$ cat config.mk
export PLATFORM = ihp-sg13g2
export DESIGN_NAME = isqrt_sched
export DESIGN_NICKNAME = d
export VERILOG_FILES = /design/src/rtl/isqrt_sched.sv
export SDC_FILE = /design/constraint.sdc
export NUM_CORES = 1
export LEC_CHECK = 0
export BUFFER_PORTS_ARGS = -buffer_cell sg13g2_buf_1
export CAP_MARGIN = 20
export CORE_MARGIN = 24
export CORE_UTILIZATION = 46
export DETAILED_ROUTE_END_ITERATION = 8
export PLACE_DENSITY_LB_ADDON = 0.1
export RECOVER_POWER = 25
export SLEW_MARGIN = 20
export SYNTH_ARGS = -nofsm -noshare
export SYNTH_HDL_FRONTEND = slang
export SYNTH_SLANG_ARGS = --single-unit
$ cat constraint.sdc
create_clock -name clk -period 1 [get_ports clk]
set_input_delay 0.05 -clock clk [delete_from_list [all_inputs] [get_ports clk]]
set_output_delay 0.05 -clock clk [all_outputs]
set_load 0.02 [all_outputs]
$ cat src/rtl/isqrt_sched.sv
// isqrt_sched: two-requester round-robin front end for one shared isqrt unit.
// Grants a requester, runs the unit for a fixed wait window, returns the root.
module isqrt_sched #(
    parameter int WAIT_CYC = 40,
    parameter int CW       = 6
) (
    input  logic       clk,
    input  logic       clr,
    input  logic       req0,
    input  logic [7:0] a0,
    input  logic       req1,
    input  logic [7:0] a1,
    output logic       ack0,
    output logic       ack1,
    output logic       done0,
    output logic       done1,
    output logic [3:0] result,
    output logic       busy,
    output logic [7:0] sq_a,
    output logic       sq_start,
    input  logic [3:0] sq_sqrt
);

    typedef enum logic [1:0] {
        S_IDLE,
        S_LOAD,
        S_WAIT,
        S_DONE
    } state_t;

    localparam logic [CW-1:0] CNT_LAST = CW'(WAIT_CYC - 1);

    state_t        state;
    state_t        state_nxt;
    logic [CW-1:0] cnt;
    logic [CW-1:0] cnt_nxt;
    logic          rr;
    logic          rr_nxt;
    logic          owner;
    logic          owner_nxt;
    logic [7:0]    sq_a_nxt;
    logic [3:0]    result_nxt;
    logic          win;

    // rr names the requester that wins the next tie; it flips away from
    // each winner so simultaneous requests alternate starting with 0.
    assign win = (req0 && req1) ? rr : req1;

    // State, counter, arbitration pointer and datapath registers.
    always_ff @(posedge clk or posedge clr) begin
        if (clr) begin
            state  <= S_IDLE;
            cnt    <= '0;
            rr     <= 1'b0;
            owner  <= 1'b0;
            sq_a   <= '0;
            result <= '0;
        end else begin
            state  <= state_nxt;
            cnt    <= cnt_nxt;
            rr     <= rr_nxt;
            owner  <= owner_nxt;
            sq_a   <= sq_a_nxt;
            result <= result_nxt;
        end
    end

    // Next-state logic and state-decoded handshake outputs.
    always_comb begin
        state_nxt  = state;
        cnt_nxt    = cnt;
        rr_nxt     = rr;
        owner_nxt  = owner;
        sq_a_nxt   = sq_a;
        result_nxt = result;
        ack0       = 1'b0;
        ack1       = 1'b0;
        done0      = 1'b0;
        done1      = 1'b0;
        sq_start   = 1'b0;
        busy       = (state != S_IDLE);
        unique case (state)
            S_IDLE: begin
                if (req0 || req1) begin
                    owner_nxt = win;
                    rr_nxt    = ~win;
                    sq_a_nxt  = win ? a1 : a0;
                    state_nxt = S_LOAD;
                end
            end
            S_LOAD: begin
                sq_start  = 1'b1;
                ack0      = ~owner;
                ack1      = owner;
                cnt_nxt   = '0;
                state_nxt = S_WAIT;
            end
            S_WAIT: begin
                if (cnt == CNT_LAST) begin
                    result_nxt = sq_sqrt;
                    state_nxt  = S_DONE;
                end else begin
                    cnt_nxt = cnt + 1'b1;
                end
            end
            S_DONE: begin
                done0     = ~owner;
                done1     = owner;
                state_nxt = S_IDLE;
            end
            default: state_nxt = S_IDLE;
        endcase
    end

endmodule

==> results.md, run 1 <==
- Status: complete, no violations
- Grt Metal3 use: 0.06997
- Global-route wire length before repair: 7.689 mm
- Area leader, netlist: dfrbpq_1
- WL final: 4.883 mm
- Fin crit period: 939.8 ps
- Area growth syn-to-layout: 26.02%
- Hold Vio Cnt, Final: 0
- Main flop type after synthesis: dfrbpq_1
- Antenna violations before repair: 0
- Worst reg2reg path depth: 4
- Arr. time, crit path: 1030 ps
- Hold Crit Class: in -> reg
- Crit path setup slack, layout: 60.17 ps
- Cell count after synthesis: 125
- Yosys top cell area share: 0.5170
- Worst setup EP type: flop
- Setup-failing EPs final: 0
- GP Congestion: 0.4984
- Num CTS Buffers: 5
- Critical path required time: 1090 ps
- Sink Count: 22
- Pre-CTS WS: 11.89 ps
- HPWL after DPL: 3.937 mm
- RSZ-0062 raised after global routing: true
- Internal reg-to-reg setup slack: 60 ps
- Placed Area: 2486 µm²
- Vias in the first global route: 1217
- First-pass DRT Iterations: 4
- Clock slew at reported path FFs: 70 ps
- GRT Overall Usage: 0.05137
- Synthesized Nets: 149
- Via density: 6.193
- Tapcells: 0
- Kind of critical path: reg -> reg
- Synth unique cells: 20
- LEAKAGE: 116.3 nW
- Max-fanout violation count: 0
- Critical-path cell list: nand4_1 -> nor4_2 -> buf_2 -> mux2_1
- Drt drc: 0
- CP top delay family: simple AND/OR/NAND/NOR gates
- Final instance area: 2627 µm²
- Grt Metal4 use: 0
- Die area: 13300 µm²
- Post-synth top cells: 22 x dfrbpq_1, 18 x nand4_1, 16 x nand3_1, 12 x o21ai_1, 10 x inv_1
- GRT busiest layer: Metal2
- Slew headroom: 0.9071
- Yosys warnings: 1
- WL per Instance: 25.43 µm
- Mean Syn Cell Area: 16.68 µm²
- Clock Skews: 9.120 ps
- Buffers added on ports: 41
- Setup crit end: result[3]$_DFFE_PP0P_
- Maxcap violations: 0
- Synthesis-stage register bit count: 22
- Total gr overflow: 0
- CP max stage delay: 200 ps
- RR Startpoint: cnt[0]$_DFFE_PP0P_
- Maximum clock path buffer count: 2
- Nets: 216
- CP max FO: 5
- VDD IR max: 9.879 mV
- Metal2 GRT Util: 0.1445
- Largest net degree at the start of global routing: 9
- Routed Antenna Nets: 0
- Total power: 3.177 mW
- Post-synthesis instance area: 2085 µm²
- Fin crit share: 0.9398
- CTS root buffer: buf_2
- Sequential area share after synthesis: 0.5170
- Initial Util: 0.4828
- Slew Viols, Final: 0
- Synth top area cells: dfrbpq_1 52%, nand4_1 9.4%, nand3_1 7.0%
- Critical Path Source: cnt[0]$_DFFE_PP0P_
- Worst setup SP type: flop
- CTS tree: done
- Ant diodes: 0
- DR iter-0 viols: 137
- PD cells: 1209 nW/µm²
- IO Pins: 42
- Buf/Inv on CP: 1
- Crit-path slowest cell: dfrbpq_1
- Die width: 115.3 µm
- Pin slew with the least headroom to its limit: 233.0 ps
- Fin cells: 192
- Stages on the worst setup path: 4
- Most numerous cell in the Yosys netlist: dfrbpq_1
- Worst-Skew Late Latency: 200 ps
- Layout cell share with drive strength beyond 1: 0.1250
- Routed vias: 1189
- RR Endpoint: result[3]$_DFFE_PP0P_
- Filler cell count: 241
- Core Area: 4318 µm²
- Placed Cells incl. Taps: 182
- H-tree Lvls: 2
- Peak Freq: 1064 MHz
- DIE HEIGHT: 115.3 µm
- # rows: 17
-- cells in the final DEF, fill, tap and decap left out --
master	instances
buf_1	56
dfrbpq_1	20
nand4_1	18
nand3_1	16
o21ai_1	12
buf_2	12
inv_1	9
a21oi_1	6
nand2b_1	5
nor2_1	5
mux2_1	4
nor3_1	4
a221oi_1	4
inv_2	3
nand2_1	3
or3_1	2
nor3_2	2
nor2b_1	2
buf_4	2
dfrbpq_2	2
nor4_2	1
nor2_2	1
or2_1	1
or4_1	1
buf_8	1
-- report_power, final --
| group | internal (mW) | switching [mW] |
|---|---|---|
| clock network | 0.106 | 0.185 |
| registers | 1.59 | 0.111 |
| logic | 0.440 | 0.748 |
| total | 2.13 | 1.04 |
-- stage by stage --
step                setup TNS [ps]  hold slack, ps    util
floorplan                        0           179.2       -
global placement                 0           238.8  0.5756
detailed placement               0           243.4  0.5756
CTS                              0           27.68  0.5950
global route                -4.357           3.583  0.6084
finish                           0           33.71  0.6084
-- per-layer routing --
layer | wire, µm | part of all wire
Metal5 | 0 | 0
Metal4 | 113 | 0.023
Metal3 | 1857 | 0.38
Metal2 | 2912 | 0.60
-- layout make-up --
class | instances | area, µm² | area share
clock inverter | 2 | 10.89 | 0.004144
timing repair buffer | 66 | 522.5 | 0.1989
multi-input combinational | 87 | 907.2 | 0.3453
clock buffer | 5 | 45.36 | 0.01727
sequential | 22 | 1081 | 0.4116
inverter | 10 | 59.88 | 0.02279
-- timing repair --
item                                   in CTS  in global routing
setup buffers                               0                  3
pin swaps                                   0                  2
hold buffers                                0                  0
gates resized for setup                     8                 11
setup endpoints to repair                   4                 14
endpoints found under the hold margin       0                  0
-- how the worst min path moves through the flow --
stage,depth (start not counted),to,start
finish,2,result[2]$_DFFE_PP0P_,sq_sqrt[2]
global placement,2,result[3]$_DFFE_PP0P_,sq_sqrt[3]
CTS,2,result[2]$_DFFE_PP0P_,sq_sqrt[2]
detailed placement,2,result[2]$_DFFE_PP0P_,sq_sqrt[2]
global route,2,result[2]$_DFFE_PP0P_,sq_sqrt[2]
floorplan,1,result[0]$_DFFE_PP0P_,sq_sqrt[0]
-- logic make-up (layout without fill, tap and decap cells) --
logic type             Yosys count  after routing  share of synthesized area
flip-flops                      22             22                     0.5170
AO/OA/AOI/OAI                   22             22                     0.1062
buffers and inverters           16             83                    0.05483
multiplexers                     4              4                    0.03481
AND/OR/NAND/NOR                 61             61                     0.2872
-- sequential cells by signal, indices dropped and copies added (netlist names) --
register and flops:
state 2, owner 1, rr 1, cnt 6, sq_a 8, result 4
No activity file was read; power rests on OpenSTA's default activity.
==> run 2: changes to the inputs <==
CORE_UTILIZATION = 47   (was 46)
CTS_BUF_LIST = sg13g2_buf_8   (was default)
==> results.md, run 2 (same netlist as run 1, synthesis figures left out) <==
- LEAKAGE: 97.60 nW
- Num CTS Buffers: 5
- H-tree Lvls: 2
- Buffers added on ports: 41
- # rows: 16
- Hold-fix buffer count after cts: 0
- Largest net degree at the start of global routing: 9
- Antenna violations before repair: 0
- Initial Util: 0.5204
- Routed Antenna Nets: 0
- PD cells: 1300 nW/µm²
- Nets: 213
- Commonest non-fill, non-tap cells in the layout: 56 x buf_1, 22 x dfrbpq_1, 18 x nand4_1
- Worst hold margin: 96.55 ps
- GRT Overall Usage: 0.05533
- Layout cell share with drive strength beyond 1: 0.09524
- CTS tree: done
- Slew Viols, Final: 0
- RR Endpoint: sq_a[0]$_DFFE_PP0P_
- Core Area: 4006 µm²
- DIE HEIGHT: 114.6 µm
- Status: complete, no violations
- CP max stage delay: 250 ps
- CTS root buffer: buf_8
- Setup-failing EPs final: 0
- IO Pins: 42
- Worst-Skew Late Latency: 140 ps
- Clock slew at reported path FFs: 30 ps
- Kind of critical path: reg -> reg
- Internal reg-to-reg setup slack: 60 ps
- Routed vias: 1141
- RR Startpoint: state[0]$_DFFE_PP0P_
- Tapcells: 0
- Commonest non-fill, non-tap cell in the layout: buf_1
- Final instance area: 2667 µm²
- Die area: 13130 µm²
- Peak Freq: 1067 MHz
- Maximum clock path buffer count: 2
- Ant diodes: 0
- Vias in the first global route: 1213
- Drt drc: 0
- Area growth syn-to-layout: 27.94%
- Hold path start: sq_sqrt[1]
- Worst reg2reg path depth: 4
- GP Congestion: 0.5077
- Critical-path cell list: nor2_2 -> buf_1 -> nand4_1 -> nand3_1
- Global-route wire length before repair: 7.711 mm
- HPWL after DPL: 4.022 mm
- Via density: 6.037
- Slew headroom: 0.9055
- Filler cell count: 204
- Sink Count: 22
- Worst setup SP type: flop
- Hold Crit Class: in -> reg
- Total gr overflow: 0
- WL per Instance: 26.67 µm
- Largest registers: sq_a (8), cnt (6), result (4)
- P_sw: 1.090 mW
- Placed Area: 2486 µm²
- CP max FO: 8
- Reg with most FFs: sq_a
- Critical path required time: 1020 ps
- Worst setup EP type: flop
- Hold Crit Endpoint: result[1]$_DFFE_PP0P_
- Die width: 114.6 µm
- Total negative slack: 0 ps
- DR iter-0 viols: 68
- VDD IR max: 6.411 mV
- Internal power: 2.378 mW
- Pin slew with the least headroom to its limit: 236.8 ps
- First-pass DRT Iterations: 4
- Hold Path Depth: 2
- Clock Skews: 4.525 ps
- Fin crit period: 937.5 ps
- Arr. time, crit path: 960 ps
- Placed Cells incl. Taps: 182
- WL final: 5.041 mm
- Max-fanout violation count: 0
- Maxcap violations: 0
- Crit-path slowest cell: dfrbpq_1
- Max reg flops: 8
- Fin cells: 189
- Fin crit share: 0.9375
- Comb pwr share: 0.330
- Clock power frac: 0.172
- Flop pwr share: 0.497
- Hold Vio Cnt, Final: 0
- Sw Ratio: 0.3143
==> run 2: cell count changes in the layout (fill, tap and decap cells not counted) <==
| cell | before | now |
|---|---|---|
| inv_1 | 9 | 10 |
| buf_8 | 1 | 6 |
| buf_2 | 12 | 4 |
| dfrbpq_2 | 2 | 0 |
| inv_2 | 3 | 2 |
| dfrbpq_1 | 20 | 22 |
==> run 2: worst max-delay path: cells and delay by family, from the launching register on <==
kind / cells / cell delay [ps]
simple gates: 3 / 360
flops: 1 / 250
buf+inv: 1 / 190
==> run 2: worst max path at each step <==
stage,slack [ps],cells after the start,start,to
CTS,20,5,state[1]$_DFFE_PP0P_,done0
finish,60,4,state[0]$_DFFE_PP0P_,sq_a[0]$_DFFE_PP0P_
global placement,90,4,cnt[1]$_DFFE_PP0P_,cnt[1]$_DFFE_PP0P_
detailed placement,60,5,state[1]$_DFFE_PP0P_,done1
floorplan,10,4,state[1]$_DFFE_PP0P_,result[0]$_DFFE_PP0P_
global route,-3,5,state[0]$_DFFE_PP0P_,sq_a[6]$_DFFE_PP0P_
==> run 2: layout make-up <==
class,instances,area (µm²),area share
clock inverter,2,10.89,0.004082
sequential,22,1078,0.4041
inverter,10,58.06,0.02177
clock buffer,5,117.9,0.04422
multi-input combinational,87,907.2,0.3401
timing repair buffer,63,495.3,0.1857
==> run 2: metrics by stage <==
step                power, mW  worst slack (ps)  utilization
floorplan               2.407             11.38            -
global placement        2.745             92.50       0.6205
detailed placement      2.769             61.31       0.6205
CTS                     3.402             19.24       0.6544
global route            3.657            -2.546       0.6658
finish                  3.468             62.46       0.6658
==> run 2: power by group through the flow <==
| stage | Combinational, mW | Sequential (mW) | Clock (mW) |
|---|---|---|---|
| floorplan | 0.614 | 1.79 | 0 |
| global placement | 1.03 | 1.72 | 0 |
| detailed placement | 1.05 | 1.72 | 0 |
| CTS | 1.08 | 1.71 | 0.611 |
| global route | 1.27 | 1.75 | 0.637 |
| finish | 1.15 | 1.73 | 0.597 |
==> run 2: repair_timing <==
action | CTS | global route
gates resized for setup | 4 | 8
endpoints found under the setup margin | 2 | 6
setup buffers | 0 | 0
pin swaps | 0 | 3
==> run 2: layer usage <==
layer	up-vias	wire length (µm)	part of all wire	track usage
Metal4	0	233	0.046	0.002585
Metal3	40	2102	0.42	0.08020
Metal2	489	2706	0.54	0.1470
Metal5	-	0	0	0
Metal1	612	-	-	-
==> run 3: changes to the inputs <==
PLACE_DENSITY = 0.8   (was default)
PLACE_DENSITY_LB_ADDON = default   (was 0.1)
==> results.md, run 3 (same netlist as run 1, synthesis figures left out) <==
- Status: complete, no violations
- Placed Cells incl. Taps: 182
- CTS tree: done
- WL final: 4.943 mm
- Worst setup EP type: flop
- Placed Area: 2502 µm²
- Kind of critical path: reg -> reg
- Hold Crit Class: in -> reg
- Worst reg2reg path depth: 4
- PD cells: 1297 nW/µm²
- Antenna violations before repair: 0
- Slew Viols, Final: 0
- Maximum clock path buffer count: 2
- Crit-path slowest cell: dfrbpq_1
- Pre-CTS WS: 0.1297 ps
- Ant diodes: 0
- First-pass DRT Iterations: 4
- Maxcap violations: 0
- RR Startpoint: state[1]$_DFFE_PP0P_
- Vias in the first global route: 1178
- Area growth syn-to-layout: 27.24%
- Stages on the worst setup path: 4
- Worst setup SP type: flop
- Slew headroom: 0.9113
- CTS root buffer: buf_8
- Tapcells: 0
- DIE HEIGHT: 114.6 µm
- H-tree Lvls: 2
- Peak Freq: 1040 MHz
- Global-route wire length before repair: 7.574 mm
- Setup-failing EPs final: 0
- Crit path setup slack, layout: 38.63 ps
- RSZ-0062 raised after global routing: true
- IO Pins: 42
- Critical-path cell list: nand4_1 -> nor4_2 -> buf_2 -> mux2_1
- Arr. time, crit path: 980 ps
- Filler cell count: 203
- Fin cells: 190
- Core Area: 4006 µm²
- Reg with most FFs: sq_a
- HPWL after DPL: 4.060 mm
- Worst-Skew Late Latency: 140 ps
- Nets: 214
- Die width: 114.6 µm
- VDD IR max: 9.526 mV
- Largest net degree at the start of global routing: 9
- Drt drc: 0
- Critical Path Source: state[1]$_DFFE_PP0P_
- Hold-fix buffer count after cts: 0
- Max-fanout violation count: 0
- Fin crit share: 0.9614
- Routed vias: 1225
- LEAKAGE: 99.33 nW
- CP top delay family: simple AND/OR/NAND/NOR gates
- DR iter-0 viols: 118
- Clock slew at reported path FFs: 30 ps
- RR Endpoint: result[2]$_DFFE_PP0P_
- WL per Instance: 26.02 µm
- Commonest non-fill, non-tap cells in the layout: 55 x buf_1, 22 x dfrbpq_1, 18 x nand4_1
- Initial Util: 0.5204
- GP Congestion: 0.4865
- Layout cell share with drive strength beyond 1: 0.09474
- # rows: 16
- Buffers added on ports: 41
- Routed Antenna Nets: 0
- Die area: 13130 µm²
- Largest registers: sq_a (8), cnt (6), result (4)
- Buf/Inv on CP: 1
- Critical path required time: 1020 ps
- CP max stage delay: 220 ps
- Internal reg-to-reg setup slack: 40 ps
- Final instance area: 2653 µm²
- Commonest non-fill, non-tap cell in the layout: buf_1
- Via density: 6.447
- Clock Skews: 2.935 ps
- Num CTS Buffers: 5
- Max reg flops: 8
- GRT Overall Usage: 0.05357
- Fin crit period: 961.4 ps
- Sink Count: 22
- Pin slew with the least headroom to its limit: 222.4 ps
- Hold Vio Cnt, Final: 0
- CP max FO: 5
- Setup crit end: result[2]$_DFFE_PP0P_
- Total gr overflow: 0
## run 3: power breakdown
part	total (mW)	switching, mW	internal (mW)
logic	1.13	0.724	0.405
registers	1.71	0.121	1.59
clock network	0.596	0.222	0.374
## run 3: repair_timing
| action | 4_1_cts | 5_1_grt |
|---|---|---|
| pin swaps | 0 | 1 |
| setup buffers | 0 | 1 |
| endpoints found under the hold margin | 0 | 0 |
| endpoints found under the setup margin | 4 | 7 |
| resized for setup | 5 | 4 |
## run 3: cell type report
type	count	area (µm²)	area share
Inverter	10	58.06	0.02189
Timing Repair Buffer	64	495.3	0.1867
Clock inverter	2	10.89	0.004104
Sequential cell	22	1078	0.4063
Clock buffer	5	117.9	0.04446
Multi-Input combinational cell	87	892.7	0.3365
## run 3: per-stage QoR
| stage | hold WS [ps] | utilization | power, mW | setup TNS, ps |
|---|---|---|---|---|
| after floorplan | 179.2 | - | 2.407 | 0 |
| after global placement | 240.1 | 0.6245 | 2.773 | 0 |
| after detailed placement | 241.4 | 0.6245 | 2.816 | 0 |
| after CTS | 93.14 | 0.6590 | 3.433 | 0 |
| after global routing | 97.11 | 0.6621 | 3.617 | -21.34 |
| final | 96.31 | 0.6621 | 3.439 | 0 |
## run 3: worst min path at each step
stage	startpoint	endpoint	slack (ps)	depth (start not counted)
3_5_place_dp	sq_sqrt[0]	result[0]$_DFFE_PP0P_	240	2
5_1_grt	sq_sqrt[1]	result[1]$_DFFE_PP0P_	100	2
4_1_cts	sq_sqrt[0]	result[0]$_DFFE_PP0P_	90	2
2_1_floorplan	sq_sqrt[0]	result[0]$_DFFE_PP0P_	180	1
3_3_place_gp	sq_sqrt[2]	result[2]$_DFFE_PP0P_	240	2
6_report	sq_sqrt[0]	result[0]$_DFFE_PP0P_	100	2
## run 3: layer usage
metal,track usage,vias to the layer above,wire length [µm]
Metal3,0.07427,51,1813
Metal2,0.1477,557,2872
Metal1,-,617,-
Metal4,0.001477,0,256
Metal5,0,-,0
